## src/rtl/frame_lock_pkg.sv

```systemverilog
// Shared types, limits and helpers for the frame-buffer lock manager.
// Statistics counters are built only when FRAME_LOCK_STATS_EN is defined.
package frame_lock_pkg;

    localparam int MAX_BUF = 16;
    localparam int MAX_RD  = 4;
    localparam int SAT_W   = 32;

    typedef enum logic [1:0] {
        FREE    = 2'd0,
        WRITING = 2'd1,
        NEWEST  = 2'd2,
        HELD    = 2'd3
    } buf_state_e;

    // NEWEST outranks HELD when a buffer is both, matching what a reader would fetch next.
    function automatic buf_state_e buf_state(input logic writing, input logic newest,
                                             input logic held);
        if (writing)
            return WRITING;
        else if (newest)
            return NEWEST;
        else if (held)
            return HELD;
        return FREE;
    endfunction

    function automatic logic [SAT_W-1:0] sat_inc(input logic [SAT_W-1:0] v, input int w);
        logic [SAT_W-1:0] w_lim;
        w_lim = {SAT_W{1'b1}} >> (SAT_W - w);
        return (v == w_lim) ? v : v + SAT_W'(1);
    endfunction

endpackage

```

## src/rtl/frame_lock_alloc.sv

```systemverilog
// Lowest-index-set priority encoder used to pick the writer's next buffer.
// Part of frame_buf_lock (optional stats via FRAME_LOCK_STATS_EN, not used here).
module frame_lock_alloc
    import frame_lock_pkg::*;
#(
    parameter int NUM_BUF = 3,
    parameter int IDX_W   = (NUM_BUF > 1) ? $clog2(NUM_BUF) : 1
) (
    input  logic [NUM_BUF-1:0] i_free,
    output logic [IDX_W-1:0]   o_idx,
    output logic               o_found
);

    always_comb begin
        o_idx   = '0;
        o_found = 1'b0;
        for (int b = NUM_BUF - 1; b >= 0; b--) begin
            if (i_free[b]) begin
                o_idx   = IDX_W'(b);
                o_found = 1'b1;
            end
        end
    end

endmodule

```

## src/rtl/frame_buf_lock.sv

```systemverilog
// Frame-buffer lock manager: one writer, NUM_RD readers, newest-frame publication.
// Define FRAME_LOCK_STATS_EN to build the drop/skip statistics counters.
module frame_buf_lock
    import frame_lock_pkg::*;
#(
    parameter int NUM_BUF = 3,
    parameter int NUM_RD  = 1,
    parameter int IDX_W   = (NUM_BUF > 1) ? $clog2(NUM_BUF) : 1,
    parameter int CNT_W   = 16
) (
    input  logic                    clk_clk,
    input  logic                    reset_reset_n,
    input  logic                    wr_frame_start,
    input  logic                    wr_frame_done,
    output logic [IDX_W-1:0]        wr_buf,
    output logic                    wr_valid,
    input  logic [NUM_RD-1:0]       rd_frame_start,
    input  logic [NUM_RD-1:0]       rd_freeze,
    output logic [NUM_RD*IDX_W-1:0] rd_buf,
    output logic [NUM_RD-1:0]       rd_valid,
    output logic [IDX_W-1:0]        newest_buf,
    output logic                    newest_valid,
    output logic [CNT_W-1:0]        drop_cnt,
    output logic [CNT_W-1:0]        skip_cnt
);

    if (NUM_RD < 1 || NUM_RD > MAX_RD || NUM_BUF < NUM_RD + 2 || NUM_BUF > MAX_BUF) begin : g_bad_cfg
        $error("frame_buf_lock: NUM_BUF/NUM_RD outside supported range");
    end

    logic [IDX_W-1:0]   r_wr_buf;
    logic               r_wr_valid;
    logic [IDX_W-1:0]   r_newest_buf;
    logic               r_newest_valid;
    logic [IDX_W-1:0]   r_rd_buf [NUM_RD];
    logic [NUM_RD-1:0]  r_rd_valid;

    logic               w_publish;
    logic               w_wr_valid_mid;
    logic [IDX_W-1:0]   w_newest_buf_nxt;
    logic               w_newest_valid_nxt;
    logic [NUM_RD-1:0]  w_rd_take;
    logic [IDX_W-1:0]   w_rd_buf_nxt [NUM_RD];
    logic [NUM_RD-1:0]  w_rd_valid_nxt;
    logic [NUM_BUF-1:0] w_held;
    logic [NUM_BUF-1:0] w_free;
    logic [IDX_W-1:0]   w_alloc_idx;
    logic               w_alloc_found;
    logic [IDX_W-1:0]   w_wr_buf_nxt;
    logic               w_wr_valid_nxt;

    // Done is applied first, so readers starting in the same cycle see the fresh frame.
    always_comb begin
        w_publish          = wr_frame_done && r_wr_valid;
        w_wr_valid_mid     = r_wr_valid && !wr_frame_done;
        w_newest_buf_nxt   = w_publish ? r_wr_buf : r_newest_buf;
        w_newest_valid_nxt = w_publish || r_newest_valid;
        w_held             = '0;
        w_free             = '0;
        for (int r = 0; r < NUM_RD; r++) begin
            w_rd_take[r]      = rd_frame_start[r] && !rd_freeze[r] && w_newest_valid_nxt;
            w_rd_buf_nxt[r]   = w_rd_take[r] ? w_newest_buf_nxt : r_rd_buf[r];
            w_rd_valid_nxt[r] = w_rd_take[r] || r_rd_valid[r];
        end
        // The writing buffer is left out on purpose: a start either aborts it or finds none.
        for (int b = 0; b < NUM_BUF; b++) begin
            for (int r = 0; r < NUM_RD; r++) begin
                if (w_rd_valid_nxt[r] && w_rd_buf_nxt[r] == IDX_W'(b))
                    w_held[b] = 1'b1;
            end
            w_free[b] = !w_held[b] && !(w_newest_valid_nxt && w_newest_buf_nxt == IDX_W'(b));
        end
    end

    frame_lock_alloc #(
        .NUM_BUF (NUM_BUF),
        .IDX_W   (IDX_W)
    ) u_alloc (
        .i_free  (w_free),
        .o_idx   (w_alloc_idx),
        .o_found (w_alloc_found)
    );

    always_comb begin
        w_wr_buf_nxt   = r_wr_buf;
        w_wr_valid_nxt = w_wr_valid_mid;
        if (wr_frame_start) begin
            w_wr_valid_nxt = w_alloc_found;
            if (w_alloc_found)
                w_wr_buf_nxt = w_alloc_idx;
        end
    end

    always_ff @(posedge clk_clk or negedge reset_reset_n) begin
        if (!reset_reset_n) begin
            r_wr_buf       <= '0;
            r_wr_valid     <= 1'b0;
            r_newest_buf   <= '0;
            r_newest_valid <= 1'b0;
            r_rd_valid     <= '0;
            for (int r = 0; r < NUM_RD; r++)
                r_rd_buf[r] <= '0;
        end else begin
            r_wr_buf       <= w_wr_buf_nxt;
            r_wr_valid     <= w_wr_valid_nxt;
            r_newest_buf   <= w_newest_buf_nxt;
            r_newest_valid <= w_newest_valid_nxt;
            r_rd_valid     <= w_rd_valid_nxt;
            for (int r = 0; r < NUM_RD; r++)
                r_rd_buf[r] <= w_rd_buf_nxt[r];
        end
    end

    assign wr_buf       = r_wr_buf;
    assign wr_valid     = r_wr_valid;
    assign newest_buf   = r_newest_buf;
    assign newest_valid = r_newest_valid;
    assign rd_valid     = r_rd_valid;
    for (genvar r = 0; r < NUM_RD; r++) begin : g_rd_out
        assign rd_buf[r*IDX_W +: IDX_W] = r_rd_buf[r];
    end

`ifdef FRAME_LOCK_STATS_EN
    logic [CNT_W-1:0] r_drop_cnt;
    logic [CNT_W-1:0] r_skip_cnt;
    logic             r_newest_taken;

    // A skip is a published frame replaced before any reader fetched it.
    always_ff @(posedge clk_clk or negedge reset_reset_n) begin
        if (!reset_reset_n) begin
            r_drop_cnt     <= '0;
            r_skip_cnt     <= '0;
            r_newest_taken <= 1'b0;
        end else begin
            if (w_publish && r_newest_valid && !r_newest_taken)
                r_skip_cnt <= CNT_W'(sat_inc(SAT_W'(r_skip_cnt), CNT_W));
            if (wr_frame_start && w_wr_valid_mid)
                r_drop_cnt <= CNT_W'(sat_inc(SAT_W'(r_drop_cnt), CNT_W));
            r_newest_taken <= (|w_rd_take) || (r_newest_taken && !w_publish);
        end
    end

    assign drop_cnt = r_drop_cnt;
    assign skip_cnt = r_skip_cnt;
`else
    assign drop_cnt = '0;
    assign skip_cnt = '0;
`endif

endmodule
```

## config.mk

```make
export PLATFORM = ihp-sg13g2
export DESIGN_NAME = frame_buf_lock
export DESIGN_NICKNAME = d
export VERILOG_FILES = /design/src/rtl/frame_lock_pkg.sv /design/src/rtl/frame_lock_alloc.sv /design/src/rtl/frame_buf_lock.sv
export SDC_FILE = /design/constraint.sdc
export NUM_CORES = 1
export LEC_CHECK = 0
export BUFFER_PORTS_ARGS = -buffer_cell sg13g2_buf_2
export CORE_AREA = 20 20 83 86
export CTS_CLUSTER_SIZE = 4
export DETAILED_ROUTE_END_ITERATION = 7
export DIE_AREA = 0 0 103 106
export PLACE_DENSITY = 0.58
export SLEW_MARGIN = 20
export SYNTH_ARGS = -nofsm -noshare
export SYNTH_HDL_FRONTEND = slang
export SYNTH_SLANG_ARGS = --single-unit
```

## constraint.sdc

```tcl
create_clock -name clk_clk -period 1.3 [get_ports clk_clk]
set_input_delay 0.195 -clock clk_clk [delete_from_list [all_inputs] [get_ports clk_clk]]
set_output_delay 0.195 -clock clk_clk [all_outputs]
set_load 0.05 [all_outputs]
```

# Word-level counts from Yosys, hierarchy flattened
# Index checks and enable logic that the tools add are counted.
[op_classes]
n_reduce_logical = 26
div_mod_pow = 0
n_lt_le_gt_ge = 0
n_addsub = 0
muxes = 12
multipliers = 0
eq_ne = 4
n_bitwise = 0
shift = 0
[ops]
columns = ["cell", "n"]
rows = [
  ["$logic_and A1 B1 Y1", 13],
  ["$mux W2", 5],
  ["$logic_not A1 Y1", 8],
  ["$mux W1", 7],
  ["$eq A2 B1 Y1 const B", 2],
  ["$eq A2 B2 Y1 const B", 2],
  ["$logic_not A2 Y1", 2],
  ["$logic_or A1 B1 Y1", 2],
  ["$reduce_and A2 Y1", 1],
]
[word_totals]
memories = 0
mem_bits_rw = 0
register_bits = 9
input_bits = 6
latchBits = 0
romBits = 0
output_inout_bits = 41

# Logic depth before layout (Yosys ltp)
# Gate-level depths: netlist of run 1.
[depth]
ltp_word = 13
ltp_mapped = 5

# By module
# From an unflattened synthesis of run 1, not the netlist that was laid out.
[unflattened]
cells_unflattened = 77
hier_area_um2 = 1065.0
[by_module_without_submodules]
columns = ["mod", "n_inst", "area_each_um2", "seq_area_each_um2", "cells_each"]
rows = [
  ["frame_buf_lock", 1, 1026.9, 440.9, 73],
  ["frame_lock_alloc", 1, 38.1, 0.0, 4],
]

# Worst setup path before layout of run 1
# OpenSTA, ideal clock, no wires.
[synth_path]
path_kind = "register -> register"
start = "register r_wr_valid, in the netlist wr_valid"
end = "register r_wr_buf[1], in the netlist wr_buf[1]"
arrival_ns = 0.990
t_required_ns = 1.181
slack_ns = 0.191
path_stages_with_launch = 6
path_cell_list = "dfrbpq_1 and2_2 mux2_2 mux2_1 nor4_2 nand2b_1"
[synth_between]
word_cells_on_any_way = 37
cone_classes = "eq/ne: 4; mux: 11; reduce/logical: 22"
[synth_rtl]
columns = ["item", "line_no", "rtl"]
rows = [
  ["start: declaration", "frame_buf_lock.sv:32", "logic r_wr_valid;"],
  ["start signal: assignment", "frame_buf_lock.sv:105", "r_wr_valid <= w_wr_valid_nxt;"],
  ["$logic_and A1 B1 Y1 *", "frame_buf_lock.sv:54", "w_publish = wr_frame_done && r_wr_valid;"],
  ["$mux W2 *", "frame_buf_lock.sv:56", "w_newest_buf_nxt = w_publish ? r_wr_buf : r_newest_buf;"],
  ["named net w_newest_buf_nxt[1]", "frame_buf_lock.sv:40", "logic [IDX_W-1:0] w_newest_buf_nxt;"],
  ["$mux W2", "frame_buf_lock.sv:62", "w_rd_buf_nxt[r] = w_rd_take[r] ? w_newest_buf_nxt : r_rd_buf[r];"],
  ["$eq A2 B2 Y1", "frame_buf_lock.sv:68", "if (w_rd_valid_nxt[r] && w_rd_buf_nxt[r] == IDX_W'(b))"],
  ["$logic_and A1 B1 Y1", "frame_buf_lock.sv:68", ""],
  ["$mux W1", "frame_buf_lock.sv:68", ""],
  ["$logic_not A1 Y1", "frame_buf_lock.sv:71", "w_free[b] = !w_held[b] && !(w_newest_valid_nxt && w_newest_buf_nxt == IDX_W'(b));"],
  ["$logic_and A1 B1 Y1", "frame_buf_lock.sv:71", ""],
  ["$mux W1 (3 in a row)", "frame_lock_alloc.sv:18", "if (i_free[b]) begin"],
  ["$reduce_and A2 Y1 (no source line)", "--", ""],
  ["end signal: assignment", "frame_buf_lock.sv:104", "r_wr_buf <= w_wr_buf_nxt;"],
  ["end: declaration", "frame_buf_lock.sv:31", "logic [IDX_W-1:0] r_wr_buf;"],
]
# Mark *: on every way through the listed nets, which the timed path passes. The rest lies on a longest branch.
# A chain may end at the register's enable or synchronous reset.

# Worst setup path in the final report of run 1
# Same ends and word-level chain as after synthesis.

==> results.toml, run 1 <==
[run_status]
status = "finished, final reports clean"

[routing]
drcViolationCount = 0
wl_metal2_microns = 1350
viasPerCell = 4.44
metal4_length_microns = 11
vias = 431
dr.pass1.iters = 3
ant_nets = 0
wl_metal3_microns = 1070
drt_iter0_drc = 25
wl_per_cell_microns = 25.1
routed_wirelength_microns = 2430

[sta]
finalSetupViolations = 0
max_slew.worst_pin.slew_ns = 0.182
max_freq_mhz = 1010
fin_crit_sh_pct = 76.3
max-slew-margin-rel_pct = 92.7
hold_viol = 0
drv_fanout = 0
rsz0062_at_grt = "no"
fin_setup_tns_ns = 0
finalCriticalPeriod_ns = 0.991
fin_skew_ns = 0.00440
final_max_slew_viol_count = 0

[floorplan]
fp.dieH_microns = 106
n_tap_cell = 0
io_pins = 47
dieWidth_microns = 103
rows = 16
dieArea_sq_um = 10900
start_util_pct = 29.0
core-area_sq_um = 3770

[setup_path]
worst-setup-path-type = "reg -> reg"
rr_worst_depth = 5
cp_slowest_cell = "dfrbpq_1"
cp_max_fo = 6
cp-end-kind = "flop"
start_kind = "flop"
crit_chain = "and2_2, mux2_2, mux2_1, nor4_2, nand2b_1"
critPathArrivalTime_ns = 1.04
slowest_delay_ns = 0.24
critPathRequiredTime_ns = 1.35

[global_routing]
grt_pass1_wl_microns = 3480
gr-usage-all-layers_pct = 3.14
grt-ovfl-total = 0
first_global_vias = 478
grt_max_degree = 7
antenna_found_initial = 0

[place]
place_hpwl_microns = 2120
place_inst = 93
routabilityCongestion = 0.530
io_buffer_count = 14

[final_layout]
fillers = 254
drive_gt1_share_pct = 23.7
nets = 104
antenna_cells = 0
fin_cells = 97
synthToLayoutAreaGrowth_pct = 14.6

[pwr]
combPwrFrac_pct = 45.0
switching_share_pct = 40.2
p_seq_share_pct = 45.3
p_int_uw = 698
ir_drop_mv = 2.87
power_switching_uw = 469
powerDensity_nw_per_um2 = 930
clkPwrFrac_pct = 9.7
p_leak_uw = 0.161

[synthesis]
yosysWarnings = 1
syn_inst = 79
syn_avg_cell_area_sq_um = 13.9
yosysSeqAreaShare_pct = 40.2
synthTopCellsByArea = "dfrbpq_1 (40%), buf_1 (21%), nand2b_1 (5.8%)"
synth_largest_area_cell = "dfrbpq_1"
synth_area_sq_um = 1100
yosysTopAreaCellShare_pct = 40.2
ys_ff_latch = 9
yosysUniqueCellTypes = 22

[clocking]
clock-sinks = 9
cts_tree = "built"
postCtsResizedCells = 0
htreeDepth = 1
cts_hold_buf = 0
cts.root.buffer_cell = "buf_2"
cts_setup_buffers = 0
path_clk_slew_ns = 0.06
cts_buffer_depth = 2
cts_buffers = 3
clk_latency_ns = 0.16

[flow_run]
cap_violations = 0

[hold_path]
hold_class = "in -> async"
[cells by family (layout without fill, tap and decap cells)]
kind of cell | after synthesis | after routing | synth area share [%]
AND/OR/NAND/NOR | 21 | 21 | 19.5
other | 1 | 32 | 0.662
flip-flops | 9 | 9 | 40.2
multiplexers | 5 | 5 | 8.61
AO/OA/AOI/OAI | 9 | 9 | 8.77
buffers and inverters | 34 | 21 | 22.2
[per-layer routing]
| layer | global-route usage, % | share of wire (%) |
|---|---|---|
| Metal5 | 0 | 0 |
| Metal4 | 0 | 0.45 |
| Metal3 | 4.87 | 44 |
| Metal2 | 8.18 | 55 |
[final timing paths]
kind	from	end	slack (ns)
setup / recovery	wr_valid	wr_buf[1]	0.31
hold / removal	reset_reset_n	rd_buf[1]	0.22
setup reg to reg	wr_valid	wr_buf[1]	0.31
hold reg to reg	rd_valid	rd_valid	0.33
max in group asynchronous	reset_reset_n	wr_buf[1]	0.84
min in group clk_clk	wr_frame_start	wr_valid	0.22
[placed cells by master (no fill, tap or decap)]
cell       n
nand2b_1   7
nor4_2     1
mux2_2     2
and2_2     1
a21oi_1    1
nand3b_1   1
or3_2      1
nor3_1     2
mux2_1     3
nor2b_1    1
o21ai_1    4
nand2_1    4
buf_2     17
and2_1     1
a21oi_2    1
a21o_1     2
dfrbpq_1   9
and3_1     1
tielo     32
buf_1      1
or3_1      1
inv_1      3
a22oi_1    1
[cell usage after synthesis (all sizes together)]
cell type  count
and2           2
nand3b         1
a22oi          1
or3            2
a21o           2
nor2b          1
tielo          1
nand2          4
nor4           1
inv            2
a21oi          2
nor3           2
and3           1
nand2b         7
dfrbpq         9
o21ai          4
mux2           5
buf           32
[critical path, delay by kind of cell, from the launching register on]
kind,cells,cell delay (ns)
flops,1,0.24
mux,2,0.33
simple gates,3,0.31
[final cells by class]
| type | instances | area (sq um) | area share, % |
|---|---|---|---|
| sequential | 9 | 441 | 35.1 |
| multi-input combinational | 35 | 405 | 32.2 |
| tie | 32 | 232 | 18.5 |
| timing repair buffer | 15 | 134 | 10.7 |
| clock buffer | 3 | 27.2 | 2.17 |
| inverter | 2 | 10.9 | 0.867 |
| clock inverter | 1 | 5.44 | 0.434 |
[metrics by stage]
stage               cell area, sq um  hold WS, ns  worst slack, ns  util [%]  total power [uW]
floorplan                       1320        0.292            0.191         -               960
global placement                1220        0.316            0.286      32.4              1060
detailed placement              1220        0.317            0.290      32.4              1060
CTS                             1260        0.220            0.298      33.3              1170
global route                    1260        0.209            0.213      33.3              1230
finish                          1260        0.219            0.309      33.3              1170
[sequential cells by signal, summed over array words and instances, names as in the netlist]
signal and flops:
rd_buf 2, newest_valid 1, newest_buf 2, rd_valid 1, wr_buf 2, wr_valid 1
[power by group through the flow]
stage / clock network [uW] / logic (uW) / registers (uW)
after floorplan: 0 / 298 / 661
after global placement: 0 / 523 / 534
after detailed placement: 0 / 525 / 536
after CTS: 112 / 528 / 529
after global routing: 126 / 564 / 542
final: 113 / 526 / 529
Note: power is estimated with default switching activity, not from simulation.
==> run 2: changes to the inputs <==
--- a/config.mk
+++ b/config.mk
@@ -5,12 +5,13 @@
 export SDC_FILE = /design/constraint.sdc
 export NUM_CORES = 1
 export LEC_CHECK = 0
+export ABC_AREA = 1
 export BUFFER_PORTS_ARGS = -buffer_cell sg13g2_buf_2
 export CORE_AREA = 20 20 83 86
 export CTS_CLUSTER_SIZE = 4
 export DETAILED_ROUTE_END_ITERATION = 7
 export DIE_AREA = 0 0 103 106
-export PLACE_DENSITY = 0.58
+export PLACE_DENSITY = 0.59
 export SLEW_MARGIN = 20
 export SYNTH_ARGS = -nofsm -noshare
 export SYNTH_HDL_FRONTEND = slang
==> constraint.sdc (replaced) <==
create_clock -name clk_clk -period 1 [get_ports clk_clk]
set_input_delay 0.15 -clock clk_clk [delete_from_list [all_inputs] [get_ports clk_clk]]
set_output_delay 0.15 -clock clk_clk [all_outputs]
set_load 0.05 [all_outputs]
==> results.toml, run 2 <==
[routing]
drcViolationCount = 0
wl_per_cell_microns = 21.1
drt_iter0_drc = 38
dr.pass1.iters = 4
ant_nets = 0
vias = 550
wl_metal3_microns = 1130
metal4_length_microns = 43
wl_metal2_microns = 1490
viasPerCell = 4.37
routed_wirelength_microns = 2660

[clocking]
clock-sinks = 9
htreeDepth = 1
cts_buffers = 3
cts_tree = "built"
cts_buffer_depth = 2
cts.root.buffer_cell = "buf_2"
cts_hold_buf = 0
path_clk_slew_ns = 0.06
clk_latency_ns = 0.16

[setup_path]
cp-end-kind = "flop"
critPathRequiredTime_ns = 1.05
critPathArrivalTime_ns = 1.04
start_kind = "flop"
worst-setup-path-type = "reg -> reg"
reg2reg_slack_ns = 0.008
cp_max_fo = 5

[global_routing]
grt-ovfl-total = 0
grt_pass1_wl_microns = 3900
first_global_vias = 583
antenna_found_initial = 0
gr-usage-all-layers_pct = 3.43
grt_max_degree = 9

[synthesis]
yosysTopAreaCellShare_pct = 39.3
syn_inst = 96
yosysSeqAreaShare_pct = 39.3
yosysUniqueCellTypes = 15
synth_mux_area_share_pct = 0
synth-xor-area-share_pct = 0
yosysMostFrequentCell = "buf_1"
synth_compound_area_share_pct = 2.43
synth_area_sq_um = 1120
synthSimpleGateAreaFrac_pct = 33.0
syn_avg_cell_area_sq_um = 11.7
synthTopCellsByArea = "dfrbpq_1 (39%), buf_1 (21%), nand2_1 (13%)"
yosysWarnings = 1
synthTopCellsByCount = "buf_1 (32), nand2_1 (20), dfrbpq_1 (9)"
synth_comb_area_leader = "simple AND/OR/NAND/NOR gates"
ys.flop_type = "dfrbpq_1"
ys_ff_latch = 9
synth_largest_area_cell = "dfrbpq_1"

[final_layout]
antenna_cells = 0
synthToLayoutAreaGrowth_pct = 25.6
drive_gt1_share_pct = 28.6
layout_commonest_cell = "tielo"
fin_cells = 126
layout_common_cells = "tielo (32), buf_2 (18), nand2_1 (15)"
nets = 133
fillers = 257

[hold_path]
hold_class = "in -> async"

[sta]
fin_crit_sh_pct = 99.2
fin_skew_ns = 0.00383
fin_ws_ns = 0.00788
max_slew.worst_pin.slew_ns = 0.243
drv_fanout = 0
fin_setup_tns_ns = 0
rsz0062_at_grt = "yes"
max-slew-margin-rel_pct = 90.3
final_max_slew_viol_count = 0
finalCriticalPeriod_ns = 0.992
max_freq_mhz = 1010
hold_viol = 0
finalSetupViolations = 0

[pwr]
p_int_uw = 839
switching_share_pct = 41.4
p_leak_uw = 0.152
clkPwrFrac_pct = 10.2
power_switching_uw = 592
powerDensity_nw_per_um2 = 1020
p_seq_share_pct = 45.3
combPwrFrac_pct = 44.5
ir_drop_mv = 2.96

[place]
io_buffer_count = 14
dp_worst_setup_slack_ns = -0.00372
place_inst = 113
place_hpwl_microns = 2200
routabilityCongestion = 0.526

[floorplan]
n_tap_cell = 0
core-area_sq_um = 3770
fp.dieH_microns = 106
dieArea_sq_um = 10900
dieWidth_microns = 103
io_pins = 47
rows = 16
start_util_pct = 29.7

[run_status]
status = "finished, final reports clean"

[flow_run]
cap_violations = 0
==> run 2: changes by cell type after synthesis, moves of 3 or more <==
cell / change
nand2_1: +16
inv_1: +6
nand2b_1: -5
mux2_1: -3
nand2_2: +8
nand3_1: +5
==> run 2: per-layer routing <==
layer / vias to the layer above / global-route usage, % / share of wire (%)
Metal3: 9 / 5.17 / 42
Metal4: 0 / 0 / 1.6
Metal1: 299 / - / -
Metal2: 242 / 9.15 / 56
Metal5: - / 0 / 0
==> run 2: power by group through the flow <==
stage | clock network [uW] | logic, uW | registers, uW
floorplan | 0 | 323 | 810
global placement | 0 | 586 | 654
detailed placement | 0 | 598 | 654
CTS | 149 | 602 | 646
global route | 166 | 680 | 657
finish | 146 | 636 | 649
==> run 2: through the flow <==
stage | hold WS [ns] | power (uW) | area [sq um] | util, %
final | 0.146 | 1430 | 1410 | 37.3
after global routing | 0.124 | 1500 | 1410 | 37.3
after CTS | 0.138 | 1400 | 1320 | 34.9
after detailed placement | 0.306 | 1250 | 1270 | 33.8
after global placement | 0.306 | 1240 | 1270 | 33.8
after floorplan | 0.232 | 1130 | 1350 | -
==> run 2: cell type report <==
class | count | area (sq um) | area share (%)
Clock buffer | 3 | 27.2 | 1.93
Clock inverter | 1 | 5.44 | 0.387
Inverter | 8 | 43.5 | 3.09
Multi-Input combinational cell | 46 | 432 | 30.7
Sequential cell | 9 | 445 | 31.6
Tie cell | 32 | 232 | 16.5
Timing Repair Buffer | 27 | 223 | 15.9
==> run 2: cells by family (layout without fill, tap and decap cells) <==
logic type,after synthesis,count (layout)
other,1,32
AOI/OAI and AO/OA,3,3
DFF,9,9
buffers and inverters,40,39
and+or+nand+nor,43,43
==> run 2: final timing paths <==
check	from	endpoint	depth (start not counted)
setup / recovery	wr_valid	wr_buf[1]	10
setup reg to reg	wr_valid	wr_buf[1]	10
hold reg to reg	wr_buf[1]	wr_buf[1]	2
min in group clk_clk	wr_frame_start	wr_valid	3
hold / removal	reset_reset_n	rd_valid	1
max in group asynchronous	reset_reset_n	wr_valid	2
==> run 2: what timing repair did <==
item / in CTS / in global routing
setup buffers: 1 / 8
pin swaps: 1 / 6
gates resized for setup: 0 / 8
gates cloned: 0 / 0
setup endpoints to repair: 1 / 2
==> run 2: worst max-delay path, stage by stage (launching register included) <==
cell and delay [ns]:
dfrbpq_2 0.21, nand2_2 0.10, nand2_2 0.06, nand2_2 0.09, nand2b_1 0.06, nand2_1 0.09
nor2_2 0.07, nand2_2 0.05, nand2_1 0.04, nand3_1 0.08, nand2_1 0.04
==> run 3: changes to the inputs <==
--- a/config.mk
+++ b/config.mk
@@ -12,7 +12,7 @@
 export DETAILED_ROUTE_END_ITERATION = 7
 export DIE_AREA = 0 0 103 106
 export PLACE_DENSITY = 0.59
-export SLEW_MARGIN = 20
+export SLEW_MARGIN = 40
 export SYNTH_ARGS = -nofsm -noshare
 export SYNTH_HDL_FRONTEND = slang
 export SYNTH_SLANG_ARGS = --single-unit
==> constraint.sdc (replaced) <==
create_clock -name clk_clk -period 1 [get_ports clk_clk]
set_input_delay 0.05 -clock clk_clk [delete_from_list [all_inputs] [get_ports clk_clk]]
set_output_delay 0.05 -clock clk_clk [all_outputs]
set_load 0.05 [all_outputs]
==> results.toml, run 3 (synthesis results as in run 2) <==
[final_layout]
ff_latch_area_sq_um = 445
antenna_cells = 0
drive_gt1_share_pct = 28.9
fillers = 274
layout_common_cells = "tielo (32), buf_2 (18), nand2_1 (15)"
multiInputGateArea_sq_um = 428
nets = 128
layout_commonest_cell = "tielo"
synthToLayoutAreaGrowth_pct = 22.0
fin_cells = 121

[pwr]
combPwrFrac_pct = 43.6
clkPwrFrac_pct = 10.4
ir_drop_mv = 4.88
p_int_uw = 831
p_seq_share_pct = 46.1
p_leak_uw = 0.149
switching_share_pct = 41.1
power.total_uw = 1410
powerDensity_nw_per_um2 = 1030
power_switching_uw = 580

[setup_path]
r2r-start = "wr_valid"
cp_max_fo = 5
rr_worst_depth = 8
cp-end-kind = "flop"
r2r-end = "wr_buf[0]"
critPathRequiredTime_ns = 1.05
critPathArrivalTime_ns = 1.04
worst-setup-path-type = "reg -> reg"
reg2reg_slack_ns = 0.02
critPathLaunch = "wr_valid"
start_kind = "flop"

[place]
io_buffer_count = 14
place_hpwl_microns = 2100
place_inst = 110
dp_worst_setup_slack_ns = 0.0263
routabilityCongestion = 0.526

[floorplan]
start_util_pct = 29.7
dieWidth_microns = 103
dieArea_sq_um = 10900
io_pins = 47
fp.dieH_microns = 106
core-area_sq_um = 3770
rows = 16
n_tap_cell = 0

[routing]
dr.pass1.iters = 4
wl_metal3_microns = 1080
wl_metal2_microns = 1420
wl_per_cell_microns = 21.2
drcViolationCount = 0
dr.max_layer_used = "Metal4"
vias = 511
ant_nets = 0
viasPerCell = 4.22
metal4_length_microns = 60
drt_iter0_drc = 29
routed_wirelength_microns = 2560

[sta]
drv_fanout = 0
finalSetupViolations = 0
fin_skew_ns = 0.00227
rsz0062_at_grt = "yes"
fin_crit_sh_pct = 98.5
hold_viol = 0
fin_ws_ns = 0.0152
fin_hold_ws_ns = 0.0473
max_freq_mhz = 1020
max_slew.worst_pin.slew_ns = 0.244
fin_setup_tns_ns = 0
max-slew-margin-rel_pct = 90.3
final_max_slew_viol_count = 0
finalCriticalPeriod_ns = 0.985

[run_status]
status = "finished, final reports clean"

[hold_path]
hold_class = "in -> async"

[global_routing]
grt_pass1_wl_microns = 3720
antenna_found_initial = 0
grt-ovfl-total = 0
grt_max_degree = 9
gr-usage-all-layers_pct = 3.30
first_global_vias = 538

[clocking]
htreeDepth = 1
cts_buffers = 3
clock-sinks = 9
cts.root.buffer_cell = "buf_2"
clk_latency_ns = 0.16
path_clk_slew_ns = 0.06
cts_hold_buf = 0
cts_buffer_depth = 2
cts_tree = "built"

[flow_run]
cap_violations = 0
run 3: cell count changes in the layout (fill, tap and decap cells not counted), sizes merged:
| cell | delta |
|---|---|
| buf | -5 |
run 3: per-stage QoR:
step | area, sq um | utilization (%)
global route | 1370 | 36.3
CTS | 1280 | 34.0
global placement | 1250 | 33.2
detailed placement | 1250 | 33.2
floorplan | 1350 | -
finish | 1370 | 36.3
run 3: worst max-delay path by stage:
stage | endpoint | slack, ns | depth (start not counted)
6_report | wr_buf[0] | 0.02 | 8
5_1_grt | wr_buf[1] | -0.11 | 9
4_1_cts | wr_buf[0] | 0.003 | 8
3_5_place_dp | wr_buf[1] | 0.03 | 9
3_3_place_gp | wr_buf[0] | 0.03 | 8
2_1_floorplan | wr_buf[0] | 0.02 | 8
run 3: metal layers:
| layer | track usage, % | up-vias |
|---|---|---|
| Metal1 | - | 286 |
| Metal3 | 4.81 | 11 |
| Metal4 | 0 | 0 |
| Metal2 | 9.06 | 214 |
| Metal5 | 0 | - |
run 3: repair_timing:
item / in CTS / in global routing
setup buffers: 0 / 7
setup endpoints to repair: 0 / 2
gates resized for setup: 0 / 7
endpoints found under the hold margin: 0 / 0
run 3: power groups by stage:
stage	Sequential, uW	Combinational (uW)	Clock [uW]
3_3_place_gp	657	584	0
2_1_floorplan	810	323	0
4_1_cts	650	590	155
3_5_place_dp	657	588	0
5_1_grt	659	666	169
6_report	650	614	146
run 3: cell type report:
cell class / instances / area share (%)
clock buffers: 3 / 1.99
multi-input cells: 46 / 31.3
repair buffers: 22 / 13.7
inverters: 8 / 3.18
clock inverters: 1 / 0.398
flip-flops and latches: 9 / 32.5
tie cells: 32 / 17.0
run 3: critical path, cell delays in order, from the launching register on:
cell and delay (ns):
dfrbpq_2 0.21, nand2_2 0.10, nand2_2 0.06, nand2_2 0.09, nand2_2 0.07, nand3_1 0.13, o21ai_1 0.12, nand2_1 0.06
nand2_1 0.03
